--- src/rtl/uart_pkg.sv ---
// Shared UART definitions: parity-mode encodings, tx FSM states, per-frame format.
// Pure declarations; the configurable receiver is expected to reuse these too.
package uart_pkg;

  typedef enum logic [1:0] {
    PAR_NONE = 2'b00,
    PAR_EVEN = 2'b01,
    PAR_ODD  = 2'b10,
    PAR_RSVD = 2'b11
  } par_mode_e;

  typedef enum logic [2:0] {
    ST_IDLE,
    ST_START,
    ST_DATA,
    ST_PARITY,
    ST_STOP
  } tx_state_e;

  typedef struct packed {
    logic par_en;
    logic par_odd;
    logic stop2;
  } frame_cfg_t;

  // The reserved mode decodes as "no parity".
  function automatic frame_cfg_t decode_cfg(input logic [1:0] mode, input logic two_stop);
    frame_cfg_t cfg;
    cfg.par_en  = (mode == PAR_EVEN) || (mode == PAR_ODD);
    cfg.par_odd = (mode == PAR_ODD);
    cfg.stop2   = two_stop;
    return cfg;
  endfunction

endpackage

--- src/rtl/uart_sync_fifo.sv ---
// Single-clock registered FIFO; pop_data shows the head, one-cycle write-to-visible latency.
// Push is refused whenever full, even if a pop happens in the same cycle.
module uart_sync_fifo #(
  parameter int WIDTH = 8,
  parameter int DEPTH = 4
) (
  input  logic                           clk,
  input  logic                           rst,
  input  logic                           push,
  input  logic [WIDTH-1:0]               push_data,
  input  logic                           pop,
  output logic [WIDTH-1:0]               pop_data,
  output logic                           full,
  output logic                           empty,
  output logic [$clog2(DEPTH+1)-1:0]     count
);

  localparam int AW = $clog2(DEPTH);
  localparam int CW = $clog2(DEPTH + 1);

  logic [WIDTH-1:0] mem_q [DEPTH];
  logic [WIDTH-1:0] mem_d [DEPTH];
  logic [AW-1:0]    wr_ptr_q, wr_ptr_d;
  logic [AW-1:0]    rd_ptr_q, rd_ptr_d;
  logic [CW-1:0]    count_q, count_d;
  logic             push_ok, pop_ok;

  assign full     = (count_q == CW'(DEPTH));
  assign empty    = (count_q == '0);
  assign count    = count_q;
  assign pop_data = mem_q[rd_ptr_q];
  assign push_ok  = push && !full;
  assign pop_ok   = pop && !empty;

  // Pointers wrap naturally because DEPTH is a power of two.
  always_comb begin
    mem_d    = mem_q;
    wr_ptr_d = wr_ptr_q;
    rd_ptr_d = rd_ptr_q;
    count_d  = count_q;
    if (push_ok) begin
      mem_d[wr_ptr_q] = push_data;
      wr_ptr_d        = wr_ptr_q + AW'(1);
    end
    if (pop_ok) begin
      rd_ptr_d = rd_ptr_q + AW'(1);
    end
    case ({push_ok, pop_ok})
      2'b10:   count_d = count_q + CW'(1);
      2'b01:   count_d = count_q - CW'(1);
      default: count_d = count_q;
    endcase
  end

  always_ff @(posedge clk or posedge rst) begin
    if (rst) begin
      mem_q    <= '{default: '0};
      wr_ptr_q <= '0;
      rd_ptr_q <= '0;
      count_q  <= '0;
    end else begin
      mem_q    <= mem_d;
      wr_ptr_q <= wr_ptr_d;
      rd_ptr_q <= rd_ptr_d;
      count_q  <= count_d;
    end
  end

endmodule

--- src/rtl/uart_tx_framed.sv ---
// UART transmitter with input FIFO; frame starts on the first tick after a word is queued.
// in_ready drops when the FIFO is full; frames run back-to-back while words remain.
module uart_tx_framed
  import uart_pkg::*;
#(
  parameter int DATA_BITS  = 8,
  parameter int FIFO_DEPTH = 4
) (
  input  logic                              clk,
  input  logic                              rst,
  input  logic                              tick,
  input  logic                              in_valid,
  output logic                              in_ready,
  input  logic [DATA_BITS-1:0]              in_data,
  input  logic [1:0]                        parity_mode,
  input  logic                              stop2,
  output logic                              tx,
  output logic                              busy,
  output logic [$clog2(FIFO_DEPTH+1)-1:0]   fifo_count
);

  localparam int CNT_W = $clog2(FIFO_DEPTH + 1);
  localparam int BC_W  = $clog2(DATA_BITS + 1);

  tx_state_e            state_q, state_d;
  logic [DATA_BITS-1:0] shift_q, shift_d;
  logic [BC_W-1:0]      bit_cnt_q, bit_cnt_d;
  logic                 stop_cnt_q, stop_cnt_d;
  logic                 par_q, par_d;
  frame_cfg_t           cfg_q, cfg_d;
  logic                 tx_q, tx_d;

  logic                 fifo_full, fifo_empty, fifo_pop, start_frame;
  logic [DATA_BITS-1:0] fifo_head;
  logic [CNT_W-1:0]     fifo_cnt;

  uart_sync_fifo #(
    .WIDTH (DATA_BITS),
    .DEPTH (FIFO_DEPTH)
  ) u_fifo (
    .clk       (clk),
    .rst       (rst),
    .push      (in_valid),
    .push_data (in_data),
    .pop       (fifo_pop),
    .pop_data  (fifo_head),
    .full      (fifo_full),
    .empty     (fifo_empty),
    .count     (fifo_cnt)
  );

  assign in_ready   = !fifo_full;
  assign fifo_count = fifo_cnt;
  assign tx         = tx_q;
  assign busy       = (state_q != ST_IDLE) || (fifo_cnt != '0);

  always_comb begin
    state_d     = state_q;
    shift_d     = shift_q;
    bit_cnt_d   = bit_cnt_q;
    stop_cnt_d  = stop_cnt_q;
    par_d       = par_q;
    cfg_d       = cfg_q;
    tx_d        = tx_q;
    start_frame = 1'b0;
    fifo_pop    = 1'b0;
    if (tick) begin
      unique case (state_q)
        ST_IDLE: begin
          start_frame = !fifo_empty;
        end
        ST_START: begin
          tx_d      = shift_q[0];
          par_d     = shift_q[0];
          shift_d   = shift_q >> 1;
          bit_cnt_d = BC_W'(1);
          state_d   = ST_DATA;
        end
        ST_DATA: begin
          if (bit_cnt_q == BC_W'(DATA_BITS)) begin
            if (cfg_q.par_en) begin
              tx_d    = par_q ^ cfg_q.par_odd;
              state_d = ST_PARITY;
            end else begin
              tx_d       = 1'b1;
              stop_cnt_d = 1'b0;
              state_d    = ST_STOP;
            end
          end else begin
            tx_d      = shift_q[0];
            par_d     = par_q ^ shift_q[0];
            shift_d   = shift_q >> 1;
            bit_cnt_d = bit_cnt_q + BC_W'(1);
          end
        end
        ST_PARITY: begin
          tx_d       = 1'b1;
          stop_cnt_d = 1'b0;
          state_d    = ST_STOP;
        end
        ST_STOP: begin
          if (cfg_q.stop2 && !stop_cnt_q) begin
            stop_cnt_d = 1'b1;
          end else if (!fifo_empty) begin
            start_frame = 1'b1;
          end else begin
            state_d = ST_IDLE;
          end
        end
        default: begin
          tx_d    = 1'b1;
          state_d = ST_IDLE;
        end
      endcase
    end
    // Format is captured only here, so mid-frame config changes wait for the next frame.
    if (start_frame) begin
      fifo_pop = 1'b1;
      shift_d  = fifo_head;
      cfg_d    = decode_cfg(parity_mode, stop2);
      tx_d     = 1'b0;
      state_d  = ST_START;
    end
  end

  always_ff @(posedge clk or posedge rst) begin
    if (rst) begin
      state_q    <= ST_IDLE;
      shift_q    <= '0;
      bit_cnt_q  <= '0;
      stop_cnt_q <= 1'b0;
      par_q      <= 1'b0;
      cfg_q      <= '0;
      tx_q       <= 1'b1;
    end else begin
      state_q    <= state_d;
      shift_q    <= shift_d;
      bit_cnt_q  <= bit_cnt_d;
      stop_cnt_q <= stop_cnt_d;
      par_q      <= par_d;
      cfg_q      <= cfg_d;
      tx_q       <= tx_d;
    end
  end

endmodule

--- config.mk ---
export PLATFORM = ihp-sg13g2
export DESIGN_NAME = uart_tx_framed
export DESIGN_NICKNAME = d
export VERILOG_FILES = /design/src/rtl/uart_pkg.sv /design/src/rtl/uart_sync_fifo.sv /design/src/rtl/uart_tx_framed.sv
export SDC_FILE = /design/constraint.sdc
export NUM_CORES = 1
export LEC_CHECK = 0
export CORE_MARGIN = 18
export CORE_UTILIZATION = 56
export DETAILED_ROUTE_END_ITERATION = 10
export DONT_BUFFER_PORTS = 1
export HOLD_SLACK_MARGIN = 0.15
export PLACE_DENSITY = 0.78
export SLEW_MARGIN = 30
export SYNTH_ARGS = -nofsm -noshare
export SYNTH_HDL_FRONTEND = slang
export SYNTH_SLANG_ARGS = --single-unit
--- constraint.sdc ---
create_clock -name clk -period 1.43 [get_ports clk]
set_input_delay 0.143 -clock clk [delete_from_list [all_inputs] [get_ports clk]]
set_output_delay 0.143 -clock clk [all_outputs]
set_load 0.02 [all_outputs]
==> reports/metrics.yaml, run 1 <==
synth_cells: 250
start_util_pct: 58.1
clk_latency_ns: 0.33
violations: "max-fanout violations"
period_needed_ns: 1.30
status: "complete, but fails checks"
yosys.area.top_type: "dfrbpq_1"
p_total_mw: 7.01
fin_hold_ws_ns: 0.289
peakVddDrop_uv: 5210
synth_area_per_cell_um2: 21.4
min_from: "tx$_DFFE_PP1P_"
setup_slack_ns: 0.133
die_y_um: 134
cts_hold_buf: 15
wl_per_cell_um: 26.6
setup_tns_ns: 0
cts_root_buf: "buf_4"
r2r_slack_ns: 0.17
design_area_um2: 5990
power_density_nw_per_um2: 1170
drv_fanout: 1
pin_count: 21
antenna_found_initial: 0
clk_pin_slew_ns: 0.03
drc_errors: 0
power_leakage_nw: 245
cts_tree: "built"
ant_nets: 0
synthTopCellsByArea: "dfrbpq_1 (55%), mux2_1 (12%), mux4_1 (5.7%)"
critPathMaxFanout: 7
final_cell_mix: "dfrbpq_1 (60), mux2_1 (34), nand2_1 (21)"
drv_slew: 0
grt_pass1_wl_mm: 12.9
relSlewSlack_pct: 78.8
timing.fmax_ghz: 0.771
numCtsBuffers: 17
tightest_slew_ns: 0.533
post-route-period-util_pct: 90.7
n_tap_cell: 0
multiInputGateArea_um2: 2150
dp_hpwl_mm: 5.39
cp_slowest_cell: "nand3b_1"
syn2layout_area_growth_pct: 11.9
place_ws_ns: 0.185
grt_pass1_vias: 2007
utilization_pct: 65.1
setup_violations: 0
yosysWarnings: 1
synth_nets: 265
crit_path_max_incr_delay_ns: 0.26
overflow: 0
worstSetupStartpointType: "flop"
fp-row-count: 25
finalHoldViolCount: 0
dieArea_um2: 17900
vias: 1957
critPathKind: "reg -> out"
ys_ff_latch: 60
globalplace.congestion: 0.462
rsz0062_at_grt: "no"
final_common_cell: "dfrbpq_1"
ys_types: 35
firstDrtPassIters: 4
vias_per_cell: 6.63
arrival_ns: 1.15
grt_max_degree: 17
synth_area_um2: 5350
cts_setup_buffers: 0
timing.rr.start: "u_fifo.count[0]$_DFFE_PP0P_"
postCtsResizedCells: 0
drive_gt1_share_pct: 11.5
crit_path_cell_trace: "buf_1 > nor3_2 > nand3b_1"
clk_path_buf_depth: 2
io_buffers: 0
stdcell_count: 295
seq_area_um2: 2940
synth_top_area_share_pct: 54.9
clock_skew_ns: 0.00305
maxCapViolations: 0
endpoint_kind: "output pin"
cp.required_ns: 1.29
setup.worst_path.start: "u_fifo.count[1]$_DFFE_PP0P_"
hold_class: "reg -> reg"
fillers: 434
h-tree-depth: 4
nets: 308
yosysSeqAreaShare_pct: 54.9
dieWidth_um: 134
place_inst: 259
place_area_um2: 5330
grt_usage_pct: 6.58
n_antenna_cell: 0
core_area_um2: 9210
first_iter_violations: 114
finalWirelength_mm: 7.84
clock_sinks: 60
layer usage:
layer	track usage, %	vias up	routed length (µm)
Metal5	0	-	0
Metal4	0	0	87
Metal3	9.63	16	3310
Metal2	17.7	910	4440
Metal1	-	1031	-
worst max-delay path, delay by kind of cell, from the launching register on:
| kind | cells | cell delay (ns) |
|---|---|---|
| and+or+nand+nor | 2 | 0.47 |
| DFF | 1 | 0.18 |
| buffers and inverters | 1 | 0.17 |
registers in the layout (all words and copies together), names as in the netlist:
signal and cells:
bit_cnt_q 4, cfg_q 3, par_q 1, shift_q 8
state_q 3, stop_cnt_q 1, tx 1, u_fifo.count 3
u_fifo.mem_q 32, u_fifo.rd_ptr_q 2, u_fifo.wr_ptr_q 2
power breakdown:
part / switching (mW) / total (mW) / internal [mW]
logic: 0.829 / 1.86 / 1.03
clock network: 0.477 / 1.33 / 0.849
registers: 0.390 / 3.82 / 3.43
synth_stat cells, drive strengths merged:
library cell,number
nand3b,5
a22oi,9
o21ai,15
nand2,22
or2,2
xor2,4
nor2,7
a221oi,1
or3,4
nand4,1
dfrbpq,60
nor2b,4
nor3,6
buf,13
and2,3
and4,1
a21o,2
mux4,8
nand2b,4
xnor2,5
nor4,4
nand3,5
and3,1
inv,14
a21oi,16
mux2,34
area by class of cell:
cell class,count,share of cell area (%)
clock buffer,17,6.54
clock inverter,4,0.363
inverter,14,1.27
multi-input combinational,163,35.9
sequential,60,49.0
timing repair buffer,37,6.90
final timing paths:
kind                                               endpoint  cells past startpoint
worst max-delay path                                   busy                      3
worst min-delay path                         tx$_DFFE_PP1P_                      2
worst max register to register  u_fifo.mem_q[0]$_DFFE_PP0P_                      4
worst min register to register               tx$_DFFE_PP1P_                      2
max in group asynchronous       u_fifo.mem_q[2]$_DFFE_PP0P_                      4
min in group asynchronous       u_fifo.count[2]$_DFFE_PP0P_                      2
kinds of logic (layout without fill, tap and decap cells):
family          count (synthesis)  after routing  share of synthesized area [%]
simple gates                   69             69                           12.5
flops                          60             60                           54.9
compound gates                 43             43                           8.03
mux                            42             42                           17.2
xor+xnor                        9              9                           2.44
buf+inv                        27             72                           4.95
Power figures use the tool's default switching activity.
==> inputs of run 2 (changes only) <==
CORE_ASPECT_RATIO = 2   (was unset)
==> run 2 against run 1 <==
Non-clock buffer count grew 7. Largest power group unchanged. Combinational power is essentially flat. Final cell count grew 2.4%. Clock power is essentially flat. The run still ends with max-fanout violations unresolved. Via count grew 5.2%. Highest routed layer unchanged. Worst hold slack gained 0.0046 ns. Wire length grew 5.6%.
==> reports/metrics.yaml, run 2 (synthesized netlist as in run 1, its figures left out) <==
arrival_ns: 1.15
wl_per_cell_um: 27.4
post-route-period-util_pct: 90.6
setup_violations: 0
n_tap_cell: 0
path_buf_inv: 1
start_util_pct: 57.3
crit_path_max_incr_delay_ns: 0.25
violations: "max-fanout violations"
dieWidth_um: 105
dieArea_um2: 18300
peakVddDrop_uv: 9060
grt_max_degree: 17
relSlewSlack_pct: 78.9
globalplace.congestion: 0.453
clock_skew_ns: 0.00504
tightest_slew_ns: 0.529
clk_pin_slew_ns: 0.03
cts_tree: "built"
regMostFlops: "u_fifo.mem_q"
io_buffers: 0
fin_hold_ws_ns: 0.294
power_density_nw_per_um2: 1170
pin_count: 21
firstDrtPassIters: 4
drv_fanout: 1
p_total_mw: 7.06
first_iter_violations: 106
cp.required_ns: 1.29
drive_gt1_share_pct: 10.3
final_cell_mix: "dfrbpq_1 (60), mux2_1 (34), buf_1 (27)"
antenna_found_initial: 0
finalHoldViolCount: 0
grt_pass1_vias: 2079
fp-row-count: 36
n_antenna_cell: 0
h-tree-depth: 4
clk_path_buf_depth: 2
period_needed_ns: 1.30
status: "complete, but fails checks"
ant_nets: 0
clock_sinks: 60
critPathMaxFanout: 7
vias_per_cell: 6.82
drc_errors: 0
hold_class: "reg -> reg"
nets: 315
numCtsBuffers: 17
maxCapViolations: 0
overflow: 0
largest_reg_flops: 32
grt_pass1_wl_mm: 13.8
top_regs: "u_fifo.mem_q: 32 flops, shift_q: 8 flops, bit_cnt_q: 4 flops"
finalWirelength_mm: 8.28
rsz0062_at_grt: "no"
final_common_cell: "dfrbpq_1"
worstSetupStartpointType: "flop"
critPathTopFamily: "simple AND/OR/NAND/NOR gates"
setup_tns_ns: 0
syn2layout_area_growth_pct: 12.8
drv_slew: 0
vias: 2059
core_area_um2: 9340
power_leakage_nw: 246
crit_path_cell_trace: "buf_1 > nor3_2 > nand3b_1"
dp_hpwl_mm: 6.30
die_y_um: 174
critPathKind: "reg -> out"
endpoint_kind: "output pin"
clk_latency_ns: 0.33
timing.fmax_ghz: 0.772
grt_usage_pct: 7.05
cp_slowest_cell: "nand3b_1"
cts_root_buf: "buf_4"
run 2: power by group:
| part | switching (mW) | internal (mW) |
|---|---|---|
| logic | 0.834 | 1.05 |
| clock network | 0.463 | 0.849 |
| registers | 0.429 | 3.43 |
run 2: metal layers:
layer / vias up / wire length (µm) / track usage [%]
Metal1: 1054 / - / -
Metal2: 946 / 5220 / 21.2
Metal3: 59 / 2750 / 8.44
Metal4: 0 / 318 / 0.0517
Metal5: - / 0 / 0
run 2: worst reg2reg max path, stage delays in order, from the launching register on:
cell and delay [ns]:
dfrbpq_1 0.20, nor2_2 0.06, a21oi_2 0.16, nand3b_1 0.49, mux2_1 0.24
run 2: repair_timing:
action,4_1_cts,5_1_grt
setup buffers,0,2
hold buffers,15,0
endpoints found under the setup margin,0,1
endpoints found under the hold margin,51,0
resized for setup,0,0
run 2: final cells by class:
cell class	count	area, µm²
clock buffers	17	392
clock inverters	4	21.8
fillers	454	3300
inverters	14	76.2
multi-input cells	163	2150
flip-flops and latches	60	2940
repair buffers	44	459
run 2: final timing paths:
check	endpoint	startpoint	slack, ns	cells past startpoint
worst min register to register	tx$_DFFE_PP1P_	tx$_DFFE_PP1P_	0.29	2
worst max register to register	u_fifo.mem_q[12]$_DFFE_PP0P_	u_fifo.count[0]$_DFFE_PP0P_	0.15	4
worst min-delay path	tx$_DFFE_PP1P_	tx$_DFFE_PP1P_	0.29	2
max in group asynchronous	u_fifo.mem_q[6]$_DFFE_PP0P_	rst	0.54	4
min in group asynchronous	u_fifo.count[2]$_DFFE_PP0P_	rst	0.42	2
worst max-delay path	busy	u_fifo.count[1]$_DFFE_PP0P_	0.13	3
run 2: stage by stage:
stage / std cells / instance area [µm²] / utilization (%) / setup slack, ns
after floorplan: 250 / 5350 / - / 0.0265
after global placement: 264 / 5370 / 57.4 / 0.194
after detailed placement: 264 / 5370 / 57.4 / 0.160
after CTS: 300 / 6020 / 64.5 / 0.0918
after global routing: 302 / 6040 / 64.6 / 0.0511
final: 302 / 6040 / 64.6 / 0.135
==> inputs of run 3 (changes only) <==
CORE_UTILIZATION = 50   (was 56)
PLACE_DENSITY = 0.68   (was 0.78)
RECOVER_POWER = 50   (was unset)
clock period = 1.21 ns   (was 1.43 ns; I/O delays follow)
==> run 3 against run 2 <==
The flow still finishes with violations (max-fanout violations). Clock skew shrank 0.00097 ns. Flip-flop and latch count is the same. Critical path depth grew 3. Utilization shrank 2.6 points. Wire length grew 3.6%. Clock power grew 110%. Via count shrank 2.1%. Die area grew 8.6%. Largest cell class unchanged. Final cell count grew 2.0%. Highest routed layer unchanged. Worst hold slack lost 0.049 ns. Clock-buffer cell count is the same. Power grew 36%.
==> reports/metrics.yaml, run 3 (synthesized netlist as in run 1, its figures left out) <==
status: "complete, but fails checks"
violations: "max-fanout violations"
cp.required_ns: 1.36
fin_hold_ws_ns: 0.244
stdcell_count: 308
timing.rr.start: "bit_cnt_q[2]$_DFFE_PP0P_"
post-route-period-util_pct: 95.1
crit_path_cell_trace: "nand2b_1 > or3_1 > a21oi_2 > buf_2 > a21oi_1 > a22oi_1"
endpoint_kind: "flop"
worstSetupStartpointType: "flop"
largest_reg_flops: 32
grt_max_degree: 17
h-tree-depth: 4
clk_pin_slew_ns: 0.03
timing.rr.end: "shift_q[3]$_DFFE_PP0P_"
dp_hpwl_mm: 6.34
power_leakage_nw: 300
dieArea_um2: 19900
crit_path_max_incr_delay_ns: 0.22
timing.fmax_ghz: 0.869
setup.worst_path.start: "bit_cnt_q[2]$_DFFE_PP0P_"
first_iter_violations: 71
globalplace.congestion: 0.456
n_antenna_cell: 0
clk_latency_ns: 0.29
dieWidth_um: 109
cts_root_buf: "buf_8"
overflow: 0
clock_skew_ns: 0.00406
cp_slowest_cell: "or3_1"
p_int_mw: 7.34
final_cell_mix: "dfrbpq_1 (60), mux2_1 (34), buf_1 (28)"
power_frac_comb_pct: 24.5
finalWirelength_mm: 8.58
final_common_cell: "dfrbpq_1"
io_buffers: 0
crit_path_end: "shift_q[3]$_DFFE_PP0P_"
relSlewSlack_pct: 89.1
arrival_ns: 1.31
p_clk_share_pct: 28.2
grt_pass1_vias: 2068
power_density_nw_per_um2: 1480
hold_class: "in -> async"
period_needed_ns: 1.15
place_ws_ns: 0.0817
seq_area_um2: 2940
multiInputGateArea_um2: 2150
wl_per_cell_um: 27.9
grt_pass1_wl_mm: 14.0
vias_per_cell: 6.54
clock_sinks: 60
maxCapViolations: 0
grt_usage_pct: 6.62
clk_path_buf_depth: 2
ant_nets: 0
pwr-share-seq_pct: 47.3
antenna_found_initial: 0
firstDrtPassIters: 4
die_y_um: 182
finalHoldViolCount: 0
cts_tree: "built"
top_regs: "u_fifo.mem_q: 32 flops, shift_q: 8 flops, bit_cnt_q: 4 flops"
setup_tns_ns: 0
critPathMaxFanout: 8
n_tap_cell: 0
setup_slack_ns: 0.0596
place_inst: 269
peakVddDrop_uv: 12000
fillers: 506
nets: 321
numCtsBuffers: 17
tightest_slew_ns: 0.274
drive_gt1_share_pct: 12.3
syn2layout_area_growth_pct: 20.6
regMostFlops: "u_fifo.mem_q"
vias: 2015
drv_fanout: 1
swShare_pct: 23.3
r2r_slack_ns: 0.06
pin_count: 21
core_area_um2: 10400
reg2reg_depth: 6
drv_slew: 0
setup_violations: 0
power_switching_mw: 2.23
critPathKind: "reg -> reg"
start_util_pct: 51.4
utilization_pct: 62.0
drc_errors: 0
fp-row-count: 38
==> run 3: cell type report <==
class                           instances  area share [%]
Multi-Input combinational cell        163            33.3
Inverter                               14            1.18
Clock buffer                           17            11.6
Sequential cell                        60            45.5
Timing Repair Buffer                   50            8.01
Clock inverter                          4           0.337
==> run 3: per-layer routing <==
| layer | vias to the layer above | part of all wire (%) | wire length, µm | global-route usage (%) |
|---|---|---|---|---|
| Metal1 | 1057 | - | - | - |
| Metal2 | 910 | 62 | 5300 | 19.6 |
| Metal3 | 48 | 35 | 2970 | 8.11 |
| Metal4 | 0 | 3.6 | 307 | 0.409 |
| Metal5 | - | 0 | 0 | 0 |
==> run 3: worst min-delay path by stage <==
stage / startpoint / to / slack, ns
6_report: rst / u_fifo.mem_q[18]$_DFFE_PP0P_ / 0.24
5_1_grt: tick / tx$_DFFE_PP1P_ / 0.26
4_1_cts: rst / u_fifo.mem_q[7]$_DFFE_PP0P_ / 0.16
3_5_place_dp: tick / tx$_DFFE_PP1P_ / 0.25
3_3_place_gp: tick / stop_cnt_q$_DFFE_PP0P_ / 0.24
2_1_floorplan: tick / stop_cnt_q$_DFFE_PP0P_ / 0.23
==> run 3: power by group through the flow <==
stage                     registers [mW]  clock network, mW  logic (mW)
after floorplan                     4.39                  0        1.97
after CTS                           4.54               2.73        2.33
after detailed placement            4.55                  0        2.27
final                               4.52               2.70        2.34
after global placement              4.53                  0        2.24
after global routing                4.63               2.82        2.58
==> run 3: critical path, delay by kind of cell (launching register included) <==
family,cells,cell delay (ns)
flops,1,0.19
buf+inv,1,0.16
simple gates,2,0.35
compound gates,3,0.30
==> run 3: what timing repair did <==
action,in CTS,in global routing
hold endpoints to repair,50,0
setup buffers,0,4
resized for setup,0,2
hold buffers,14,0
setup endpoints to repair,0,9
==> run 3: per-stage QoR <==
stage          area [µm²]  total power, mW
6_report             6460             9.57
5_1_grt              6460             10.0
4_1_cts              6430             9.59
3_5_place_dp         5430             6.82
3_3_place_gp         5430             6.77
2_1_floorplan        5360             6.36
